$ cat src/rtl/cpu_out_checker_fifo.sv
// Expected-value queue for cpu_out_checker: DEPTH x DATA_W, push/pop/flush,
// wrapping pointers one bit wider than the address.
module chk_fifo #(
    parameter int unsigned DATA_W = 16,
    parameter int unsigned DEPTH  = 16
) (
    input  logic              clk,
    input  logic              rst_n,
    input  logic              push,
    input  logic [DATA_W-1:0] wdata,
    input  logic              pop,
    input  logic              flush,
    output logic              full,
    output logic              empty,
    output logic              last,
    output logic [DATA_W-1:0] head
);

    localparam int unsigned AW = $clog2(DEPTH);
    localparam logic [AW:0] PTR_ONE = {{AW{1'b0}}, 1'b1};
    localparam logic [AW:0] PTR_MSB = {1'b1, {AW{1'b0}}};

    logic [AW:0]       wr_ptr;
    logic [AW:0]       rd_ptr;
    logic [DATA_W-1:0] mem [DEPTH];
    logic              do_push;
    logic              do_pop;

    assign do_push = push && !full;
    assign do_pop  = pop && !empty;

    always_ff @(posedge clk or negedge rst_n) begin
        if (!rst_n) begin
            wr_ptr <= '0;
            rd_ptr <= '0;
        end else if (flush) begin
            wr_ptr <= '0;
            rd_ptr <= '0;
        end else begin
            if (do_push) wr_ptr <= wr_ptr + PTR_ONE;
            if (do_pop)  rd_ptr <= rd_ptr + PTR_ONE;
        end
    end

    always_ff @(posedge clk) begin
        if (do_push && !flush) mem[wr_ptr[AW-1:0]] <= wdata;
    end

    // Full when pointers differ only in the wrap bit.
    assign full  = ((wr_ptr ^ rd_ptr) == PTR_MSB);
    assign empty = (wr_ptr == rd_ptr);
    assign last  = ((wr_ptr - rd_ptr) == PTR_ONE);
    assign head  = mem[rd_ptr[AW-1:0]];

endmodule

$ cat config.mk
export PLATFORM = ihp-sg13g2
export DESIGN_NAME = chk_fifo
export DESIGN_NICKNAME = d
export VERILOG_FILES = /design/src/rtl/cpu_out_checker_fifo.sv
export SDC_FILE = /design/constraint.sdc
export NUM_CORES = 1
export LEC_CHECK = 0
export ABC_AREA = 1
export BUFFER_PORTS_ARGS = -buffer_cell sg13g2_buf_2
export CAP_MARGIN = 25
export CORE_MARGIN = 20
export CORE_UTILIZATION = 66
export DETAILED_ROUTE_END_ITERATION = 10
export PLACE_DENSITY = 0.89
export SETUP_SLACK_MARGIN = 0.4
export SYNTH_ARGS = -nofsm -noshare
export SYNTH_HDL_FRONTEND = slang
export SYNTH_SLANG_ARGS = --single-unit
$ cat constraint.sdc
create_clock -name clk -period 4.3 [get_ports clk]
set_clock_uncertainty 0.2 [all_clocks]
set_input_delay 0.43 -clock clk [delete_from_list [all_inputs] [get_ports clk]]
set_output_delay 0.43 -clock clk [all_outputs]
set_load 0.005 [all_outputs]
==> impl_metrics.tcl, run 1 <==
set metrics [dict create \
    status "finished clean" \
    h-tree-depth 3 \
    grt_max_degree 9 \
    synth_top_area_share 0.5206 \
    rr_startpoint "rd_ptr[0]" \
    finalCritPeriodShare 0.6852 \
    cp-startpoint "rd_ptr[0]" \
    syn_area_per_cell_um2 15.52 \
    synth-main-ff-cell "dfrbpq_1" \
    startpoint_type "register" \
    worstPathArrival_ns 2.32 \
    synthCells 1613 \
    finalPower_uw 6548 \
    syn_to_final_growth_pct 14.92 \
    vias_per_cell 6.346 \
    instances_no_fill 1990 \
    vias 12630 \
    ys_types 32 \
    drt_wl_total_um 57220 \
    fin_setup_tns_ns 0 \
    cts_num_sinks 266 \
    cts_setup_buffers 0 \
    pin_count 40 \
    metal2Wirelength_um 27340 \
    fmax_mhz 339.4 \
    slew-limit-headroom 0.7818 \
    wl_per_cell_um 28.75 \
    root_buffer "buf_8" \
    grt_pass1_vias 12070 \
    cts_tree "done" \
    synth_common_cells "483 x nand2_1, 294 x nand3_1, 266 x dfrbpq_1" \
    synthTopCellsByArea "dfrbpq_1 52%, nand2_1 14%, nand3_1 11%" \
    core_region_area_um2 36740 \
    setup_violations 0 \
    portBuffers 39 \
    wl_metal3_um 24350 \
    drt_iter0_markers 1190 \
    dp_hpwl_um 42330 \
    core.rowCount 50 \
    endpoint "head[5]" \
    ctsHoldBuffers 0 \
    fin_util 0.7829 \
    grt_antenna_before_repair 0 \
    yosysMostFrequentCell "nand2_1" \
    min_path_cells 2 \
    leakagePower_uw 0.6789 \
    die_h_um 234.7 \
    grt_use_total 0.1368 \
    ys_seq_area_frac 0.5206 \
    drv_cap 0 \
    irDropWorstVdd_v 0.003211 \
    clockBufferDepth 3 \
    hp-class "register to register" \
    antenna_left 0 \
    reg2reg_slack_ns 1.64 \
    clk_pin_slew_ns 0.03 \
    clkLatencyLatePin_ns 0.31 \
    drive_gt1_frac 0.06683 \
    wl_metal4_um 5319 \
    dp_cells 1940 \
    grt_pass1_wl_um 87690 \
    cts_resized 0 \
    dieArea_um2 55100 \
    cts_buffers 43 \
    n_antenna_cell 0 \
    place_congestion 0.5049 \
    crit_type "register to primary output" \
    critPathRequiredTime_ns 3.67 \
    rsz0062_at_grt "no" \
    p_per_area_nw_per_um2 227.6 \
    slew_viol_final 0 \
    ys_ff_latch 266 \
    dpl-instance-area_um2 26690 \
    ys_warn_count 1 \
    reg2reg_to "mem[11][0]" \
    reg2regPathDepth 13 \
    critPathMaxFanout 8 \
    hold_viol 0 \
    fin_crit_ns 2.947 \
    nets 2006 \
    netlist_area_um2 25030 \
    initial_core_util 0.6812 \
    nFillCells 1485 \
    worst_pin_slew_ns 0.5471 \
    postLayoutCellArea_um2 28760 \
    drc_errors 0 \
    crit_path_end_kind "primary output" \
    globalRouteOverflowTotal 0 \
    fanout_violations 0 \
    nWellTaps 0 \
    yosys.area.top_type "dfrbpq_1" \
    detail_route.first_pass.iterations 5 \
    dieWidth_um 234.7 \
]
[layer usage]
| metal | up-vias | share of wire | global-route usage |
|---|---|---|---|
| Metal1 | 6038 | - | - |
| Metal5 | - | 0.0037 | 0.0003152 |
| Metal4 | 29 | 0.093 | 0.01172 |
| Metal3 | 787 | 0.43 | 0.2060 |
| Metal2 | 5774 | 0.48 | 0.3457 |
[stage by stage]
step | worst slack [ns] | hold slack (ns)
2_1_floorplan | 2.712 | 0.06224
3_3_place_gp | 1.798 | 0.07260
3_5_place_dp | 1.696 | 0.07636
4_1_cts | 1.346 | 0.08464
5_1_grt | 1.126 | 0.09195
6_report | 1.354 | 0.08478
[where the power goes]
group          internal [uW]  switching [uW]
clock                   1530             761
sequential              3620            74.7
combinational            211             351
[worst max-delay path, stage by stage, from the launching register on]
cell      delay, ns
dfrbpq_1       0.17
buf_1          0.15
buf_1          0.21
nor2_1         0.32
buf_1          0.28
buf_1          0.24
buf_1          0.22
a221oi_1       0.12
a22oi_1        0.10
nor2b_1        0.11
buf_2          0.08
[logic make-up (layout without fill, tap and decap cells)]
group / Yosys count / in the layout / share of synthesized area
simple gates: 970 / 970 / 0.3195
flops: 266 / 266 / 0.5206
compound gates: 186 / 186 / 0.07305
buf+inv: 182 / 304 / 0.08155
xor+xnor: 6 / 6 / 0.003480
mux: 2 / 2 / 0.001450
other cells: 1 / 256 / 0.0002900
[registers in the layout (all words and copies together) (netlist names)]
name and cells:
rd_ptr 5, mem 256, wr_ptr 5
[how the worst min path moves through the flow]
stage,startpoint,slack [ns],endpoint
after floorplan,mem[7][5],0.06,mem[7][5]
after global placement,mem[13][14],0.07,mem[13][14]
after detailed placement,mem[12][3],0.08,mem[12][3]
after CTS,mem[13][7],0.08,mem[13][7]
after global routing,flush,0.09,rd_ptr[1]
final,mem[5][5],0.08,mem[5][5]
[cell type report]
type	instances	area, um^2	share of cell area
Timing Repair Buffer	213	1617	0.05620
Sequential cell	266	13030	0.4530
Tie cell	256	1858	0.06459
Multi-Input combinational cell	1164	9950	0.3459
Inverter	41	235.9	0.008200
Clock buffer	50	2072	0.07204
[layout by cell type, fill, tap and decap left out, types with 2 or more instances in the layout]
cell        n
a21oi_1    45
a221oi_1   22
a22oi_1    12
buf_1     174
buf_16     41
buf_2      39
buf_8       9
dfrbpq_1  266
inv_1      38
inv_4       2
mux2_1      2
nand2_1   483
nand2_2    33
nand2b_1  105
nand3_1   294
nand4_1     7
nor2_1     22
nor2_2      3
nor2b_1     9
nor2b_2     3
nor3_1      5
nor3_2      2
o21ai_1   107
tiehi     256
xnor2_1     5
No activity file was read; power rests on OpenSTA's default activity.
==> run 2: changes to the inputs <==
- CORE_UTILIZATION: 66 -> 56
- PLACE_DENSITY: 0.89 -> 0.81
- clock period: 4.3 -> 2.5 ns (I/O delays scaled with it)
==> impl_metrics.tcl, run 2 (synthesis gave the netlist of run 1 again) <==
set metrics [dict create \
    initial_core_util 0.5700 \
    globalRouteOverflowTotal 0 \
    vias 12750 \
    rsz0062_at_grt "yes" \
    drive_gt1_frac 0.1032 \
    critPathRequiredTime_ns 2.48 \
    dieWidth_um 251.4 \
    p_per_area_nw_per_um2 381.9 \
    min_from "push" \
    nets 2061 \
    drt_wl_total_um 58990 \
    drv_cap 0 \
    slew_viol_final 0 \
    place_congestion 0.4633 \
    min_path_cells 5 \
    drc_errors 0 \
    portBuffers 39 \
    n_antenna_cell 0 \
    clk_pin_slew_ns 0.03 \
    h-tree-depth 3 \
    die_h_um 251.4 \
    leakagePower_uw 1.078 \
    reg2reg_slack_ns 0.41 \
    nFillCells 2055 \
    status "finished clean" \
    worstPathArrival_ns 2.08 \
    fanout_violations 0 \
    fin_setup_tns_ns 0 \
    vias_per_cell 6.235 \
    startpoint_type "register" \
    mostFrequentLayoutCells "479 x nand2_1, 294 x nand3_1, 264 x dfrbpq_1, 256 x tiehi, 142 x buf_1" \
    grt_pass1_wl_um 88960 \
    min_to "wr_ptr[4]" \
    detail_route.first_pass.iterations 5 \
    setup_violations 0 \
    place_ws_ns 0.4669 \
    worst_pin_slew_ns 0.3959 \
    clockBufferDepth 3 \
    dp_hpwl_um 43000 \
    reg2regPathDepth 8 \
    cts_num_sinks 266 \
    clkLatencyLatePin_ns 0.31 \
    grt_max_degree 9 \
    cpPeakStageDelay_ns 0.27 \
    hp-class "primary input to register" \
    root_buffer "buf_8" \
    fmax_mhz 478.3 \
    largest_reg_flops 256 \
    dieArea_um2 63210 \
    cts_tree "done" \
    fin_crit_ns 2.091 \
    core_region_area_um2 43910 \
    finalCritPeriodShare 0.8364 \
    crit_path_end_kind "register" \
    layout_commonest_cell "nand2_1" \
    nWellTaps 0 \
    grt_use_total 0.1228 \
    setup_ws_ns 0.4091 \
    wl_per_cell_um 28.85 \
    rr_startpoint "wr_ptr[3]" \
    antenna_left 0 \
    crit_path_top_delay_cell "nor2_1" \
    grt_antenna_before_repair 0 \
    core.rowCount 55 \
    pin_count 40 \
    hold_viol 0 \
    crit_type "register to register" \
    drt_iter0_markers 1026 \
    crit_chain "inv_1 -> nor2_1 -> buf_2 -> buf_2 -> buf_1 -> buf_1 -> nand3_1 -> nand2_1" \
    grt_pass1_vias 12190 \
    slew-limit-headroom 0.8421 \
    cts_buffers 43 \
    critPathMaxFanout 8 \
    syn_to_final_growth_pct 18.84 \
    reg2reg_to "mem[8][8]" \
    irDropWorstVdd_v 0.01428 \
]
run 2: changes by cell type in the layout (fill, tap and decap cells not counted), sizes merged:
cell | previous run | this run
dlygate4sd3 | 0 | 19
buf | 263 | 299
run 2: final cells by class:
cell class,count,area (um^2),share of cell area
clock buffer,50,2072,0.06966
inverter,41,248.6,0.008357
timing repair buffer,268,2564,0.08619
sequential,266,13030,0.4382
multi-input combinational,1164,9968,0.3351
tie,256,1858,0.06246
run 2: repair_timing:
action / 4_1_cts / 5_1_grt
setup buffers: 0 / 21
resized for setup: 28 / 38
hold buffers: 19 / 0
pin swaps: 1 / 6
endpoints found under the setup margin: 17 / 120
endpoints found under the hold margin: 67 / 0
run 2: routing by layer:
| metal | track usage | vias up | share of wire | wire length (um) |
|---|---|---|---|---|
| Metal1 | - | 6140 | - | - |
| Metal2 | 0.3083 | 5851 | 0.48 | 28590 |
| Metal3 | 0.1911 | 747 | 0.43 | 25290 |
| Metal4 | 0.004230 | 12 | 0.085 | 5028 |
| Metal5 | 0 | - | 0.0013 | 76 |
run 2: report_power, final:
part           switching (uW)  internal (uW)  total, uW
combinational             626            414       1040
sequential                136           6220       6360
clock                    1320           2640       3960
total                    2080           9270      11400
run 2: worst max path at each step:
stage                     slack (ns)          to       from  depth (start not counted)
after floorplan                 1.05   mem[4][5]  wr_ptr[1]                         11
after global placement          0.51    head[12]  rd_ptr[1]                         10
after detailed placement        0.47    head[12]  rd_ptr[1]                         10
after CTS                       0.39    head[12]  rd_ptr[1]                         10
after global routing            0.35  mem[9][12]  wr_ptr[3]                          8
final                           0.41   mem[8][8]  wr_ptr[3]                          8
run 2: through the flow:
| stage | util | instance area (um^2) | power [uW] | hold slack (ns) | instances |
|---|---|---|---|---|---|
| after floorplan | - | 26880 | 6978 | 0.06224 | 1868 |
| after global placement | 0.6129 | 26910 | 7303 | 0.07312 | 1955 |
| after detailed placement | 0.6129 | 26910 | 7343 | 0.07652 | 1955 |
| after CTS | 0.6688 | 29370 | 11280 | 0.04420 | 2024 |
| after global routing | 0.6774 | 29750 | 11630 | 0.06027 | 2045 |
| final | 0.6774 | 29750 | 11360 | 0.07241 | 2045 |
run 2: worst max-delay path, delay by kind of cell, from the launching register on:
family                 cells  cell delay [ns]
buffers and inverters      5             1.01
AND/OR/NAND/NOR            3             0.49
flip-flops                 1             0.26
==> run 3: changes to the inputs <==
- ABC_AREA: 1 -> 0
- CORE_UTILIZATION: 56 -> 61
- PLACE_DENSITY: 0.81 -> 0.84
- clock period: 2.5 -> 2 ns (I/O delays scaled with it)
==> impl_metrics.tcl, run 3 <==
set metrics [dict create \
    status "finished clean" \
    syn_area_per_cell_um2 28.37 \
    core.rowCount 50 \
    ys_seq_area_frac 0.5615 \
    place_ws_ns -0.02878 \
    dieWidth_um 235.1 \
    grt_antenna_before_repair 0 \
    drt_iter0_markers 558 \
    setup_ws_ns 0.1401 \
    fin_setup_tns_ns 0 \
    finalCritPeriodShare 0.9299 \
    largest_reg_flops 256 \
    n_antenna_cell 0 \
    layout_commonest_cell "mux2_1" \
    grt_use_total 0.1039 \
    grt_max_degree 9 \
    drt_wl_total_um 48950 \
    fmax_mhz 537.7 \
    syn_to_final_growth_pct 27.27 \
    synth_top_area_share 0.5615 \
    irDropWorstVdd_v 0.009567 \
    place_congestion 0.4709 \
    ys_warn_count 1 \
    antenna_left 0 \
    synthCells 818 \
    clockBufferDepth 3 \
    yosysMostFrequentCell "dfrbpq_1" \
    cts_tree "done" \
    drive_gt1_frac 0.1869 \
    grt_pass1_vias 8351 \
    critPathMaxFanout 8 \
    slew_viol_final 0 \
    worst_pin_slew_ns 0.3577 \
    netlist_area_um2 23210 \
    wl_per_cell_um 38.75 \
    nets 1279 \
    initial_core_util 0.6301 \
    detail_route.first_pass.iterations 4 \
    min_path_cells 3 \
    clk_pin_slew_ns 0.03 \
    drc_errors 0 \
    core_region_area_um2 36830 \
    cts_num_sinks 266 \
    worstPathArrival_ns 1.84 \
    drv_cap 0 \
    vias 8382 \
    pin_count 40 \
    setup_violations 0 \
    nFillCells 1074 \
    portBuffers 39 \
    reg2regPathDepth 10 \
    root_buffer "buf_8" \
    dieArea_um2 55250 \
    clkLatencyLatePin_ns 0.31 \
    p_per_area_nw_per_um2 489.7 \
    nWellTaps 0 \
    synth-main-ff-cell "dfrbpq_1" \
    dp_hpwl_um 27610 \
    slew-limit-headroom 0.8573 \
    vias_per_cell 6.637 \
    leakagePower_uw 0.7607 \
    rsz0062_at_grt "yes" \
    ys_ff_latch 266 \
    multiInputGateArea_um2 8863 \
    grt_pass1_wl_um 65380 \
    crit_type "register to register" \
    fin_crit_ns 1.860 \
    mostFrequentLayoutCells "263 x mux2_1, 261 x dfrbpq_1, 256 x tiehi, 75 x mux4_1, 71 x buf_8" \
    h-tree-depth 3 \
    fanout_violations 0 \
    yosys.area.top_type "dfrbpq_1" \
    hp-class "primary input to register" \
    die_h_um 235.1 \
    seqCellArea_um2 13040 \
    critPathRequiredTime_ns 1.98 \
    cts_buffers 43 \
    hold_viol 0 \
    ys_types 31 \
    crit_path_end_kind "register" \
    synth_common_cells "266 x dfrbpq_1, 263 x mux2_1, 75 x mux4_1" \
    globalRouteOverflowTotal 0 \
    startpoint_type "register" \
    synthTopCellsByArea "dfrbpq_1 56%, mux2_1 21%, mux4_1 12%" \
]
-- run 3: changes by cell type after synthesis, moves of 20 or more --
cell / delta
nand3_1: -289
mux2_1: +261
a21oi_1: -31
nand2_1: -470
nand2b_1: -99
buf_1: -25
a221oi_1: -20
o21ai_1: -96
mux4_1: +75
nand2_2: -32
inv_1: -32
-- run 3: logic make-up after synthesis --
| kind of cell | count (synthesis) | synth area share |
|---|---|---|
| XOR/XNOR | 11 | 0.006880 |
| AND/OR/NAND/NOR | 70 | 0.02963 |
| other | 1 | 0.0003127 |
| flip-flops | 266 | 0.5615 |
| AO/OA/AOI/OAI | 29 | 0.01212 |
| multiplexers | 338 | 0.3287 |
| buffers and inverters | 103 | 0.06082 |
-- run 3: where the power goes --
part | internal (uW) | total [uW] | switching, uW
combinational | 1120 | 1720 | 605
sequential | 7630 | 7780 | 145
clock | 3300 | 4970 | 1670
total | 12000 | 14500 | 2420
-- run 3: cell type report --
cell class                      count  share of cell area
Clock buffer                       50             0.07015
Inverter                            7            0.002027
Multi-Input combinational cell    448              0.3001
Sequential cell                   266              0.4415
Tie cell                          256             0.06290
Timing Repair Buffer              236              0.1233
-- run 3: final timing paths --
kind | startpoint | to | slack, ns
worst max-delay path | rd_ptr[0] | mem[1][11] | 0.14
worst max register to register | rd_ptr[0] | mem[1][11] | 0.14
min in group asynchronous | rst_n | wr_ptr[4] | 0.23
worst min register to register | mem[15][7] | mem[15][7] | 0.12
max in group asynchronous | rst_n | rd_ptr[2] | 1.04
worst min-delay path | flush | wr_ptr[2] | 0.06
-- run 3: repair_timing --
action	4_1_cts	5_1_grt
resized for setup	145	80
hold endpoints to repair	54	0
hold buffers	21	0
endpoints found under the setup margin	252	254
setup buffers	28	29
pin swaps	16	15
-- run 3: per-stage QoR --
stage,cell area (um^2),utilization,cells,power (uW),hold slack [ns]
detailed placement,25060,0.6802,1135,9172,0.1092
global placement,25060,0.6802,1135,9145,0.1079
CTS,28590,0.7763,1234,14230,0.01236
finish,29540,0.8019,1263,14460,0.06063
global route,29540,0.8019,1263,14760,0.04365
floorplan,25160,-,1073,8867,0.09701
-- run 3: routing by layer --
layer   vias up  global-route usage  wire (um)
Metal4        5            0.002063       2957
Metal1     3935                   -          -
Metal2     4088              0.2734      26690
Metal3      354              0.1536      19260
Metal5        -                   0         44
-- run 3: critical path: stages, from the launching register on --
cell      delay (ns)
dfrbpq_2        0.23
buf_2           0.11
buf_1           0.08
xor2_1          0.15
nor4_2          0.07
nand2_2         0.09
inv_8           0.05
buf_8           0.09
nor4_2          0.27
buf_8           0.18
mux2_1          0.19
